[src/rtl/fract_pixel_scheduler.sv]
// Frame scheduler for a bank of Mandelbrot iteration cores: walks the raster,
// hands each pixel's c to the lowest-index idle core, collects finished pixels
// round-robin and writes them to the single framebuffer port.
module fract_pixel_scheduler #(
  parameter int NUM_CORES = 4,
  parameter int SCR_W     = 160,
  parameter int SCR_H     = 120,
  parameter int FRAC      = 18
) (
  input  logic                 clk,
  input  logic                 reset,
  input  logic                 start_frame,
  input  logic [31:0]          centerx,
  input  logic [31:0]          centery,
  output logic [NUM_CORES-1:0] core_start,
  output logic [31:0]          core_cr,
  output logic [31:0]          core_ci,
  input  logic [NUM_CORES-1:0] core_done,
  input  logic [NUM_CORES-1:0] core_pixel,
  output logic [NUM_CORES-1:0] core_ack,
  output logic                 fb_we,
  output logic [18:0]          fb_addr,
  output logic                 fb_data,
  output logic                 frame_busy,
  output logic                 frame_done
);

  localparam int IDX_W = (NUM_CORES > 1) ? $clog2(NUM_CORES) : 1;

  typedef enum logic [1:0] {S_IDLE, S_DISPATCH, S_DRAIN, S_DONE} state_t;

  state_t                state, state_nxt;
  logic signed [31:0]    cx, cy;
  logic [15:0]           x, y;
  logic [18:0]           pix_addr;
  logic [NUM_CORES-1:0]  busy;
  logic [18:0]           tag [NUM_CORES];
  logic [IDX_W-1:0]      rr;

  logic                  do_disp, do_grant;
  logic [IDX_W-1:0]      disp_idx, grant_idx;
  logic [NUM_CORES-1:0]  req;
  logic                  last_pixel;
  logic signed [31:0]    x_s, y_s;

  // Integer cartesian coordinate to fixed point; overflow wraps silently.
  function automatic logic signed [31:0] to_fixed(input logic signed [31:0] v);
    return v <<< FRAC;
  endfunction

  // Fold a rotated core index back into 0..NUM_CORES-1.
  function automatic int wrap_idx(input int v);
    return (v >= NUM_CORES) ? v - NUM_CORES : v;
  endfunction

  assign req        = core_done & busy;
  assign last_pixel = (x == 16'(SCR_W - 1)) && (y == 16'(SCR_H - 1));
  assign x_s        = signed'({16'd0, x});
  assign y_s        = signed'({16'd0, y});

  // State register; reset aborts any frame in flight.
  always_ff @(posedge clk) begin
    if (reset) state <= S_IDLE;
    else       state <= state_nxt;
  end

  // Dispatch/grant selection, datapath outputs and next-state decode.
  always_comb begin
    state_nxt  = state;
    core_start = '0;
    core_cr    = '0;
    core_ci    = '0;
    core_ack   = '0;
    fb_we      = 1'b0;
    fb_addr    = '0;
    fb_data    = 1'b0;
    frame_busy = 1'b0;
    frame_done = 1'b0;
    do_disp    = 1'b0;
    disp_idx   = '0;
    do_grant   = 1'b0;
    grant_idx  = '0;

    // Lowest-index idle core wins the dispatch slot; an acked core is still
    // marked busy this cycle, so it cannot be restarted until the next one.
    if (state == S_DISPATCH) begin
      for (int i = NUM_CORES - 1; i >= 0; i--) begin
        if (!busy[i]) begin
          do_disp  = 1'b1;
          disp_idx = IDX_W'(i);
        end
      end
    end

    // Round-robin search over finished cores starting at rr.
    if (state == S_DISPATCH || state == S_DRAIN) begin
      for (int j = 0; j < NUM_CORES; j++) begin
        if (!do_grant && req[wrap_idx(int'(rr) + j)]) begin
          do_grant  = 1'b1;
          grant_idx = IDX_W'(wrap_idx(int'(rr) + j));
        end
      end
    end

    if (do_disp) begin
      core_start[disp_idx] = 1'b1;
      core_cr              = to_fixed(x_s - cx);
      core_ci              = to_fixed(cy - y_s);
    end

    if (do_grant) begin
      core_ack[grant_idx] = 1'b1;
      fb_we               = 1'b1;
      fb_addr             = tag[grant_idx];
      fb_data             = core_pixel[grant_idx];
    end

    case (state)
      S_IDLE:     if (start_frame) state_nxt = S_DISPATCH;
      S_DISPATCH: begin
        frame_busy = 1'b1;
        if (do_disp && last_pixel) state_nxt = S_DRAIN;
      end
      S_DRAIN: begin
        frame_busy = 1'b1;
        if (busy == '0) state_nxt = S_DONE;
      end
      S_DONE: begin
        frame_done = 1'b1;
        state_nxt  = S_IDLE;
      end
      default: state_nxt = S_IDLE;
    endcase
  end

  // Raster position, pan latch, per-core busy/tag bookkeeping and rr pointer.
  always_ff @(posedge clk) begin
    if (reset) begin
      cx       <= '0;
      cy       <= '0;
      x        <= '0;
      y        <= '0;
      pix_addr <= '0;
      busy     <= '0;
      rr       <= '0;
      for (int i = 0; i < NUM_CORES; i++) tag[i] <= '0;
    end else begin
      if (state == S_IDLE && start_frame) begin
        cx       <= signed'(centerx);
        cy       <= signed'(centery);
        x        <= '0;
        y        <= '0;
        pix_addr <= '0;
      end
      if (do_disp) begin
        tag[disp_idx] <= pix_addr;
        pix_addr      <= pix_addr + 19'd1;
        if (x == 16'(SCR_W - 1)) begin
          x <= '0;
          y <= y + 16'd1;
        end else begin
          x <= x + 16'd1;
        end
      end
      busy <= (busy & ~core_ack) | core_start;
      if (do_grant) begin
        rr <= (int'(grant_idx) == NUM_CORES - 1) ? '0 : grant_idx + 1'b1;
      end
    end
  end

endmodule

[config.mk]
export PLATFORM = asap7
export DESIGN_NAME = fract_pixel_scheduler
export DESIGN_NICKNAME = d
export VERILOG_FILES = /design/src/rtl/fract_pixel_scheduler.sv
export SDC_FILE = /design/constraint.sdc
export NUM_CORES = 1
export LEC_CHECK = 0
export BUFFER_PORTS_ARGS = -buffer_cell BUFx2_ASAP7_75t_R
export CORE_MARGIN = 1.2
export CORE_UTILIZATION = 58
export CORNER = BC
export DETAILED_ROUTE_END_ITERATION = 16
export PLACE_DENSITY = 0.84
export RECOVER_POWER = 25
export SYNTH_ARGS = -nofsm -noshare
export SYNTH_HDL_FRONTEND = slang
export SYNTH_SLANG_ARGS = --single-unit
[constraint.sdc]
# times in ps, capacitances in fF
create_clock -name clk -period 345 [get_ports clk]
set_input_delay 0 -clock clk [delete_from_list [all_inputs] [get_ports clk]]
set_output_delay 0 -clock clk [all_outputs]
set_load 0.5 [all_outputs]
==> results of run 1 <==
[what timing repair did]
action | 4_1_cts | 5_1_grt
gates resized for setup | 22 | 29
hold endpoints to repair | 36 | 0
endpoints found under the setup margin | 24 | 24
pin swaps | 6 | 38
setup buffers | 16 | 15
cloned | 4 | 0
hold buffers | 103 | 0
[placed cells by master, fill, tap and decap left out, drive strengths merged, types with 34 or more instances in the layout]
| master | netlist | layout |
|---|---|---|
| AND2 | 64 | 64 |
| AND3 | 42 | 42 |
| AO21 | 48 | 48 |
| BUF | 115 | 284 |
| DFFHQN | 163 | 163 |
| INV | 83 | 89 |
| NAND2 | 58 | 58 |
| OA21 | 45 | 45 |
| OA211 | 45 | 45 |
| OAI21 | 89 | 89 |
| OR2 | 33 | 34 |
| OR3 | 149 | 149 |
| TIELO | 1 | 36 |
[worst min-delay path: cells and delay by family]
kind,cells,cell delay [ps]
AO/OA/AOI/OAI,1,21
buffers and inverters,5,60
[area by class of cell]
class / instances / area share
well taps: 114 / 0.0196
multi-input cells: 791 / 0.503
clock buffers: 19 / 0.0251
flip-flops and latches: 163 / 0.281
inverters: 83 / 0.0220
repair buffers: 265 / 0.125
tie cells: 36 / 0.00931
clock inverters: 12 / 0.0152
[sequential cells by signal (all words and copies together), names as in the netlist]
register	count
tag	76
pix_addr	19
x	16
y	16
cx	14
cy	14
busy	4
rr	2
state	2
[cells by family (layout without fill, tap and decap cells)]
| kind of cell | Yosys count | count (layout) | share of synthesized area |
|---|---|---|---|
| and+or+nand+nor | 407 | 408 | 0.254 |
| AOI/OAI and AO/OA | 322 | 322 | 0.266 |
| buffers and inverters | 198 | 379 | 0.0846 |
| DFF | 163 | 163 | 0.329 |
| xor gates and xnor gates | 45 | 45 | 0.0500 |
| adders and majority gates | 16 | 16 | 0.0156 |
| other | 1 | 36 | 0.000303 |
[Yosys cell counts (25+ instances only)]
library cell and count:
DFFHQNx1 163, OR3x1 147, BUFx2 110, OAI21x1 89, INVx1 82, AND2x2 64
NAND2x1 58, AO21x1 48, OA211x2 45, OA21x2 45, AND3x1 42, OR2x2 33
AOI21x1 32, XNOR2x2 32, NOR2x1 26, AOI211x1 25
[path summary, 6_finish.rpt]
check                                              from                       end  slack, ps  depth (start not counted)
worst max-delay path                 rr[0]$_SDFFE_PP0P_               fb_addr[15]         -4                         11
worst min-delay path                         centerx[8]        cx[8]$_SDFFE_PP0P_          4                          6
worst max register to register       busy[0]$_SDFF_PP0_  pix_addr[7]$_SDFFE_PP0P_         17                         10
worst min register to register  tag[1][6]$_SDFFCE_PN0P_   tag[1][6]$_SDFFCE_PN0P_         43                          2
[report_power, final]
part / total (mW) / leakage (nW) / internal [mW] / switching [mW]
combinational: 0.317 / 81.7 / 0.170 / 0.147
clock: 0.704 / 5.17 / 0.380 / 0.324
sequential: 0.747 / 26.9 / 0.728 / 0.0193
[through the flow]
step,cells,TNS [ps],area [sq um]
final,1483,-32.4,169
after global routing,1483,-170,169
after CTS,1468,0,168
after detailed placement,1314,0,151
after global placement,1314,0,151
after floorplan,1187,0,146
[layer usage]
metal | share of wire | vias up
M7 | 0 | -
M3 | 0.54 | 754
M1 | - | 4355
M6 | 0 | 0
M2 | 0.33 | 6154
M5 | 0.027 | 0
M4 | 0.11 | 109
==> impl_metrics.yaml, run 1 <==
synth:
  netlist_area_sq_um: 144
  yosys.area.top_type: "DFFHQNx1"
  synth.area.top_cells: "DFFHQNx1 33%, OR3x1 8.9%, OAI21x1 7.2%"
  ys_seq_area_frac: 0.329
  async_flop_share: 0
  synthFlopType: "DFFHQNx1"
  synth_cell_types: 41
  syn_area_per_cell_sq_um: 0.125
  ys_seq_elements: 163
  syn_inst: 1152
  synth_top_area_frac: 0.329
  yosysWarningCount: 1
final_layout:
  fillerInstances: 1134
  drive_above_1_share: 0.413
  finish.utilization: 0.700
  fin_nets: 1434
  antenna_cells: 0
  syn2layout_area_growth_pct: 17.2
  multiInputGateArea_sq_um: 85.1
  seqCellArea_sq_um: 47.6
routing:
  wl_per_cell_um: 2.19
  postRouteAntennaNets: 0
  wl_m4_um: 342
  drt-initial-drc-count: 297
  route.m3.wl_mm: 1.74
  vias: 11400
  vias_per_cell: 7.67
  first_pass_iters: 4
  routed_wl_mm: 3.24
  drc: 0
  wl_m2_mm: 1.07
worst_setup_path:
  worstSetupPathType: "flip-flop to output pin"
  endpoint_kind: "output pin"
  cp_data_required_time_ps: 345
  worst_setup_path_start_kind: "flip-flop"
  crit_arrival_ps: 349
  cpLargestDelayFamily: "compound AO/OA/AOI/OAI gates"
  crit_slowest_cell: "DFFHQNx2"
  cp_slowest_stage_delay_ps: 51
  cpMostUsedCell: "OA211x2"
  cp_max_fo: 5
  crit_chain: "XOR2x2, INVx2, OA211x2, AO221x1, OA211x2, OR3x2, NAND2x2, BUFx6f, OAI22x1, OA21x2, BUFx3"
  critPathBufInv: 3
pwr:
  total_power_mw: 1.77
  power.leakage_nw: 114
  power.density_mw_per_mm2: 10500
  vdd_drop_max_mv: 6.41
placement:
  dp_slack_ps: 28.9
  place_congestion: 0.545
  io_buffers: 97
  dpl.hpwl_mm: 1.97
floorplanning:
  die_x_um: 18.2
  die_h_um: 18.2
  start_util: 0.597
  ios: 170
  core_area_sq_um: 242
  core.rowCount: 57
  die-area_sq_um: 330
sta:
  drv_slew: 0
  hold_ws_ps: 3.87
  rsz0062_at_grt: "yes"
  tightest_slew_ps: 156
  timing.final.crit_period_ps: 349
  timing.final.ws_setup_ps: -3.61
  fmax_mhz: 2870
  period_share: 1.01
  final-setup-viol-count: 19
  clock_skew_ps: 5.05
  finalHoldViolCount: 0
  max-slew-margin-rel: 0.514
global_route:
  grt_use_m4: 0.0280
  grt_pass1_wl_mm: 4.96
  grt_usage: 0.115
  grtUsagem3: 0.261
  grt_pass1_vias: 10500
  grt_most_used_layer: "M3"
  grt_max_degree: 51
  grt.overflow.total: 0
  m2_usage: 0.242
job:
  cap_violations: 0
cts:
  clock_latency_ps: 65
  cts.path.max_buffers: 2
  cts_sinks: 163
  path_clk_slew_ps: 16
  cts_htree_levels: 4
  cts_root_buffer: "BUFx4"
  cts_tree: "built"
  numCtsBuffers: 17
worst_hold_path:
  hold_path_class: "primary input to flip-flop"
run_status:
  failed_checks: "setup timing"
  status: "complete, but fails checks"
(Power assumes the default switching activity.)
==> inputs of run 2 (changes only) <==
--- a/config.mk
+++ b/config.mk
@@ -7,10 +7,10 @@
 export LEC_CHECK = 0
 export BUFFER_PORTS_ARGS = -buffer_cell BUFx2_ASAP7_75t_R
 export CORE_MARGIN = 1.2
-export CORE_UTILIZATION = 58
+export CORE_UTILIZATION = 55
 export CORNER = BC
 export DETAILED_ROUTE_END_ITERATION = 16
-export PLACE_DENSITY = 0.84
+export PLACE_DENSITY = 0.81
 export RECOVER_POWER = 25
 export SYNTH_ARGS = -nofsm -noshare
 export SYNTH_HDL_FRONTEND = slang
==> run 2 against run 1 <==
The run still ends with setup timing unresolved; first-iteration DRC count is 14% lower; critical path type unchanged; die area is 4.7% higher; clock power is 2% lower.
==> impl_metrics.yaml, run 2 (same netlist as run 1, synthesis figures left out) <==
pwr:
  vdd_drop_max_mv: 5.77
  total_power_mw: 1.75
  p_clk_frac: 0.396
  power.density_mw_per_mm2: 10400
  seqPwrFrac: 0.427
  comb_power_share: 0.177
  p_sw_frac: 0.286
  power.leakage_nw: 113
  p_switching_mw: 0.500
  internal_power_mw: 1.25
final_layout:
  fin_area_sq_um: 169
  largest_reg_flops: 76
  finish.utilization: 0.656
  antenna_cells: 0
  layout_commonest_cell: "BUFx2"
  stdcell_count: 1489
  reg_top3: "tag: 76 flops, pix_addr: 19 flops"
  drive_above_1_share: 0.414
  mostFrequentLayoutCells: "188 x BUFx2, 158 x DFFHQNx1, 147 x OR3x1"
  syn2layout_area_growth_pct: 16.9
  fin_nets: 1435
  top_register: "tag"
cts:
  clock_latency_ps: 64
  cts_sinks: 163
  path_clk_slew_ps: 16
  numCtsBuffers: 17
  cts.path.max_buffers: 2
  cts_root_buffer: "BUFx4"
  cts_tree: "built"
  cts_htree_levels: 4
sta:
  setup_tns_ps: -80.4
  hold_ws_ps: 2.50
  finalHoldViolCount: 0
  drv_slew: 0
  fmax_mhz: 2840
  period_share: 1.02
  timing.final.crit_period_ps: 352
  tightest_slew_ps: 126
  clock_skew_ps: 4.38
  final-setup-viol-count: 19
  timing.final.ws_setup_ps: -6.59
  rsz0062_at_grt: "yes"
  max-slew-margin-rel: 0.605
floorplanning:
  core_area_sq_um: 257
  core.rowCount: 59
  die_h_um: 18.6
  die_x_um: 18.6
  die-area_sq_um: 346
  ios: 170
  start_util: 0.561
placement:
  place_congestion: 0.543
  dp_slack_ps: 27.5
  dp_cells: 1318
  dpl.hpwl_mm: 1.95
  io_buffers: 97
  placed_cell_area_sq_um: 151
global_route:
  grt.overflow.total: 0
  grt_usage: 0.105
  grt_pass1_wl_mm: 4.85
  grt_max_degree: 53
  grt_pass1_vias: 10200
worst_setup_path:
  crit_arrival_ps: 352
  cp_data_required_time_ps: 345
  cp_max_fo: 6
  endpoint_kind: "output pin"
  worst_setup_path_start_kind: "flip-flop"
  worstSetupPathType: "flip-flop to output pin"
routing:
  postRouteAntennaNets: 0
  vias: 11100
  wl_per_cell_um: 2.10
  drc: 0
  first_pass_iters: 4
  vias_per_cell: 7.48
  routed_wl_mm: 3.12
  drt-initial-drc-count: 255
job:
  cap_violations: 0
worst_hold_path:
  hold_path_class: "primary input to flip-flop"
run_status:
  failed_checks: "setup timing"
  status: "complete, but fails checks"
[run 2: final timing paths]
kind	startpoint	endpoint	slack, ps	cells past startpoint
worst max-delay path	rr[0]$_SDFFE_PP0P_	fb_addr[9]	-7	11
worst min register to register	tag[1][6]$_SDFFCE_PN0P_	tag[1][6]$_SDFFCE_PN0P_	43	2
worst min-delay path	centerx[8]	cx[8]$_SDFFE_PP0P_	2	6
worst max register to register	x[0]$_SDFFE_PP0P_	y[15]$_SDFF_PP0_	32	10
[run 2: critical path, stage by stage, from the launching register on]
cell and delay [ps]:
DFFHQNx2 52, XOR2x2 30, INVx1 6, OA211x2 27
AO221x1 22, OA211x2 28, OR3x2 34, NAND2x2 24
BUFx6f 20, OAI22x1 10, OA21x2 19, BUFx3 12
[run 2: power groups by stage]
| stage | clock network [mW] | logic, mW | registers [mW] |
|---|---|---|---|
| after floorplan | 0 | 0.237 | 0.765 |
| final | 0.693 | 0.310 | 0.748 |
| after CTS | 0.692 | 0.297 | 0.748 |
| after global routing | 0.712 | 0.323 | 0.748 |
| after global placement | 0 | 0.263 | 0.770 |
| after detailed placement | 0 | 0.264 | 0.770 |
[run 2: layout make-up]
cell class / instances / area (sq um)
Tap cell: 118 / 3.44
Sequential cell: 163 / 47.6
Multi-Input combinational cell: 791 / 85.0
Tie cell: 36 / 1.57
Inverter: 83 / 3.72
Clock inverter: 13 / 2.57
Clock buffer: 19 / 3.92
Timing Repair Buffer: 266 / 21.0
Fill cell: 1269 / 88.4
[run 2: metal layers]
metal / wire length [um] / GRT usage / vias to the layer above
M1: - / - / 4359
M2: 1110 / 0.233 / 5997
M3: 1620 / 0.228 / 685
M4: 301 / 0.0268 / 90
M5: 85 / 0.0219 / 0
M6: 0 / 0 / 0
M7: 0 / 0 / -
[run 2: repair_timing]
action                                  4_1_cts  5_1_grt
endpoints found under the setup margin       24       24
hold endpoints to repair                     51        0
resized for setup                            43        5
hold buffers                                109        0
setup buffers                                10       16
gates cloned                                  4        0
pin swaps                                    27       25
==> inputs of run 3 (changes only) <==
--- a/config.mk
+++ b/config.mk
@@ -5,12 +5,13 @@
 export SDC_FILE = /design/constraint.sdc
 export NUM_CORES = 1
 export LEC_CHECK = 0
+export ABC_AREA = 1
 export BUFFER_PORTS_ARGS = -buffer_cell BUFx2_ASAP7_75t_R
 export CORE_MARGIN = 1.2
 export CORE_UTILIZATION = 55
 export CORNER = BC
 export DETAILED_ROUTE_END_ITERATION = 16
-export PLACE_DENSITY = 0.81
+export PLACE_DENSITY = 0.8
 export RECOVER_POWER = 25
 export SYNTH_ARGS = -nofsm -noshare
 export SYNTH_HDL_FRONTEND = slang
==> run 3 against run 2 <==
Setup slack gained 14 ps; first-iteration DRC count shrank 11%; routed wire length grew 11%; design area grew 10%; cell count grew 17%; largest cell class unchanged; sequential power grew 0.5%; clock power grew 3%; the flow now finishes without violations; register-to-register slack gained 33 ps; core utilization shrank 2.0 points; synthesized cell count grew 21%; non-clock buffer count grew 8; flip-flop and latch count is the same; largest power group is now combinational logic.
==> impl_metrics.yaml, run 3 <==
worst_setup_path:
  r2r_cells: 10
  cp_data_required_time_ps: 345
  cp_max_fo: 41
  r2r_slack_ps: 66
  r2r-start: "busy[2]$_SDFF_PP0_"
  worstSetupPathType: "flip-flop to output pin"
  r2r-end: "pix_addr[7]$_SDFFE_PP0P_"
  endpoint_kind: "output pin"
  worst_setup_path_start_kind: "flip-flop"
  crit_arrival_ps: 338
floorplanning:
  start_util: 0.562
  core_area_sq_um: 293
  die_x_um: 19.7
  die-area_sq_um: 388
  die_h_um: 19.7
  core.rowCount: 63
  ios: 170
global_route:
  grt_usage: 0.108
  grt_pass1_wl_mm: 5.57
  grt_max_degree: 52
  grt.overflow.total: 0
  grt_pass1_vias: 11800
pwr:
  p_switching_mw: 0.893
  comb_power_share: 0.348
  internal_power_mw: 1.35
  vdd_drop_max_mv: 5.40
  power.leakage_nw: 112
  p_clk_frac: 0.317
  power.density_mw_per_mm2: 12100
  p_sw_frac: 0.398
  seqPwrFrac: 0.335
sta:
  setup_tns_ps: 0
  tightest_slew_ps: 151
  max-slew-margin-rel: 0.529
  clock_skew_ps: 5.41
  fmax_mhz: 2960
  final-setup-viol-count: 0
  period_share: 0.979
  drv_slew: 0
  timing.final.crit_period_ps: 338
  finalHoldViolCount: 0
  rsz0062_at_grt: "yes"
synth:
  netlist_area_sq_um: 165
  yosys.area.top_type: "DFFHQNx1"
  ys_seq_area_frac: 0.289
  yosysWarningCount: 1
  synthFlopType: "DFFHQNx1"
  synthXorXnorAreaFrac: 0.0244
  ys_seq_elements: 163
  synth_compound_area_frac: 0.308
  synth.top_cells.by_count: "223 x INVx1, 163 x DFFHQNx1, 135 x AOI21x1, 121 x NOR2x1, 93 x BUFx2"
  synth_top_area_frac: 0.289
  async_flop_share: 0
  synth_fa_ha_area_frac: 0.00487
  synth_comb_area_leader: "compound AO/OA/AOI/OAI gates"
  synth_cell_types: 40
  syn_area_per_cell_sq_um: 0.119
  synth_most_common_cell: "INVx1"
  synthSimpleGateAreaFrac: 0.244
  syn_inst: 1389
  synth.area.top_cells: "DFFHQNx1 29%, AOI21x1 9.6%, NOR2x1 6.4%"
final_layout:
  syn2layout_area_growth_pct: 13.1
  fin_nets: 1673
  top_register: "tag"
  layout_commonest_cell: "BUFx2"
  finish.utilization: 0.636
  largest_reg_flops: 76
  antenna_cells: 0
  fin_area_sq_um: 186
  stdcell_count: 1735
  drive_above_1_share: 0.300
  mostFrequentLayoutCells: "249 x BUFx2, 223 x INVx1, 163 x DFFHQNx1"
  reg_top3: "tag: 76 flops, pix_addr: 19 flops"
  fillerInstances: 1441
worst_hold_path:
  worstHoldPathCells: 7
  hp-start: "core_done[2]"
  holdPathEnd: "rr[1]$_SDFFE_PP0P_"
  hold_path_class: "primary input to flip-flop"
routing:
  vias: 12500
  vias_per_cell: 7.22
  wl_per_cell_um: 2.00
  first_pass_iters: 4
  drt-initial-drc-count: 228
  postRouteAntennaNets: 0
  drc: 0
  routed_wl_mm: 3.47
run_status:
  status: "finished, final reports clean"
cts:
  cts_root_buffer: "BUFx4"
  cts_sinks: 163
  path_clk_slew_ps: 15
  cts_tree: "built"
  cts.path.max_buffers: 2
  cts_htree_levels: 4
  numCtsBuffers: 17
  clock_latency_ps: 64
placement:
  io_buffers: 97
  dpl.hpwl_mm: 2.35
  place_congestion: 0.564
  placed_cell_area_sq_um: 168
  dp_cells: 1549
job:
  cap_violations: 0
## run 3: power by group through the flow
stage,Combinational [mW],Sequential [mW],Clock [mW]
2_1_floorplan,0.676,0.772,0
3_3_place_gp,0.712,0.776,0
3_5_place_dp,0.715,0.776,0
4_1_cts,0.774,0.753,0.711
5_1_grt,0.813,0.753,0.735
6_report,0.782,0.752,0.713
## run 3: worst max path at each step
stage                  startpoint                       end  slack (ps)  cells past startpoint
5_1_grt        rr[0]$_SDFFE_PP0P_               fb_addr[17]          -1                     11
6_report       rr[0]$_SDFFE_PP0P_               fb_addr[17]           7                     11
3_5_place_dp   busy[2]$_SDFF_PP0_  pix_addr[8]$_SDFFE_PP0P_          56                     10
3_3_place_gp   busy[2]$_SDFF_PP0_  pix_addr[8]$_SDFFE_PP0P_          57                     10
4_1_cts        rr[0]$_SDFFE_PP0P_               fb_addr[17]           2                     11
2_1_floorplan   x[1]$_SDFFE_PP0P_        x[13]$_SDFFE_PP0P_         113                     11
## run 3: kinds of logic (layout without fill, tap and decap cells)
kind of cell,Yosys count,after routing
xor gates and xnor gates,25,25
adders and majority gates,5,5
AOI/OAI and AO/OA,458,458
other,1,36
and+or+nand+nor,385,385
buffers and inverters,352,537
DFF,163,163
## run 3: final cells by class
type,count,area (sq um),share of cell area
Clock buffer,18,3.81,0.0204
Clock inverter,14,2.93,0.0157
Inverter,231,10.2,0.0550
Multi-Input combinational cell,873,95.7,0.514
Sequential cell,163,47.5,0.255
Tap cell,126,3.67,0.0197
Tie cell,36,1.57,0.00845
Timing Repair Buffer,274,20.9,0.112
## run 3: critical path: stages (launching register included)
cell and delay (ps):
DFFHQNx1 46, BUFx4f 26, XNOR2x2 31, OAI21x1 14, NAND2x2 16, NAND2x1 9
AOI21x1 10, BUFx8 29, AOI21x1 19, OAI21x1 15, AOI21x1 10, BUFx2 18
## run 3: stage by stage
stage	total power, mW	setup slack (ps)	hold WS [ps]
after floorplan	1.45	113	5.57
after global placement	1.49	56.8	17.0
after detailed placement	1.49	55.8	17.1
after CTS	2.24	2.44	0.593
after global routing	2.30	-1.36	2.48
final	2.25	7.10	1.99
## run 3: timing repair
action                     in CTS  in global routing
hold endpoints to repair       46                  0
setup endpoints to repair      19                 21
pin swaps                       2                  0
resized for setup               0                  6
setup buffers                   5                  1
hold buffers                  148                  0
## run 3: metal layers
metal  up-vias  routed length [um]  GRT usage
M5           0                  78     0.0188
M7           -                   0          0
M2        6738                1200      0.238
M1        4960                   -          -
M6           0                   0          0
M4          95                 367     0.0273
M3         726                1820      0.237
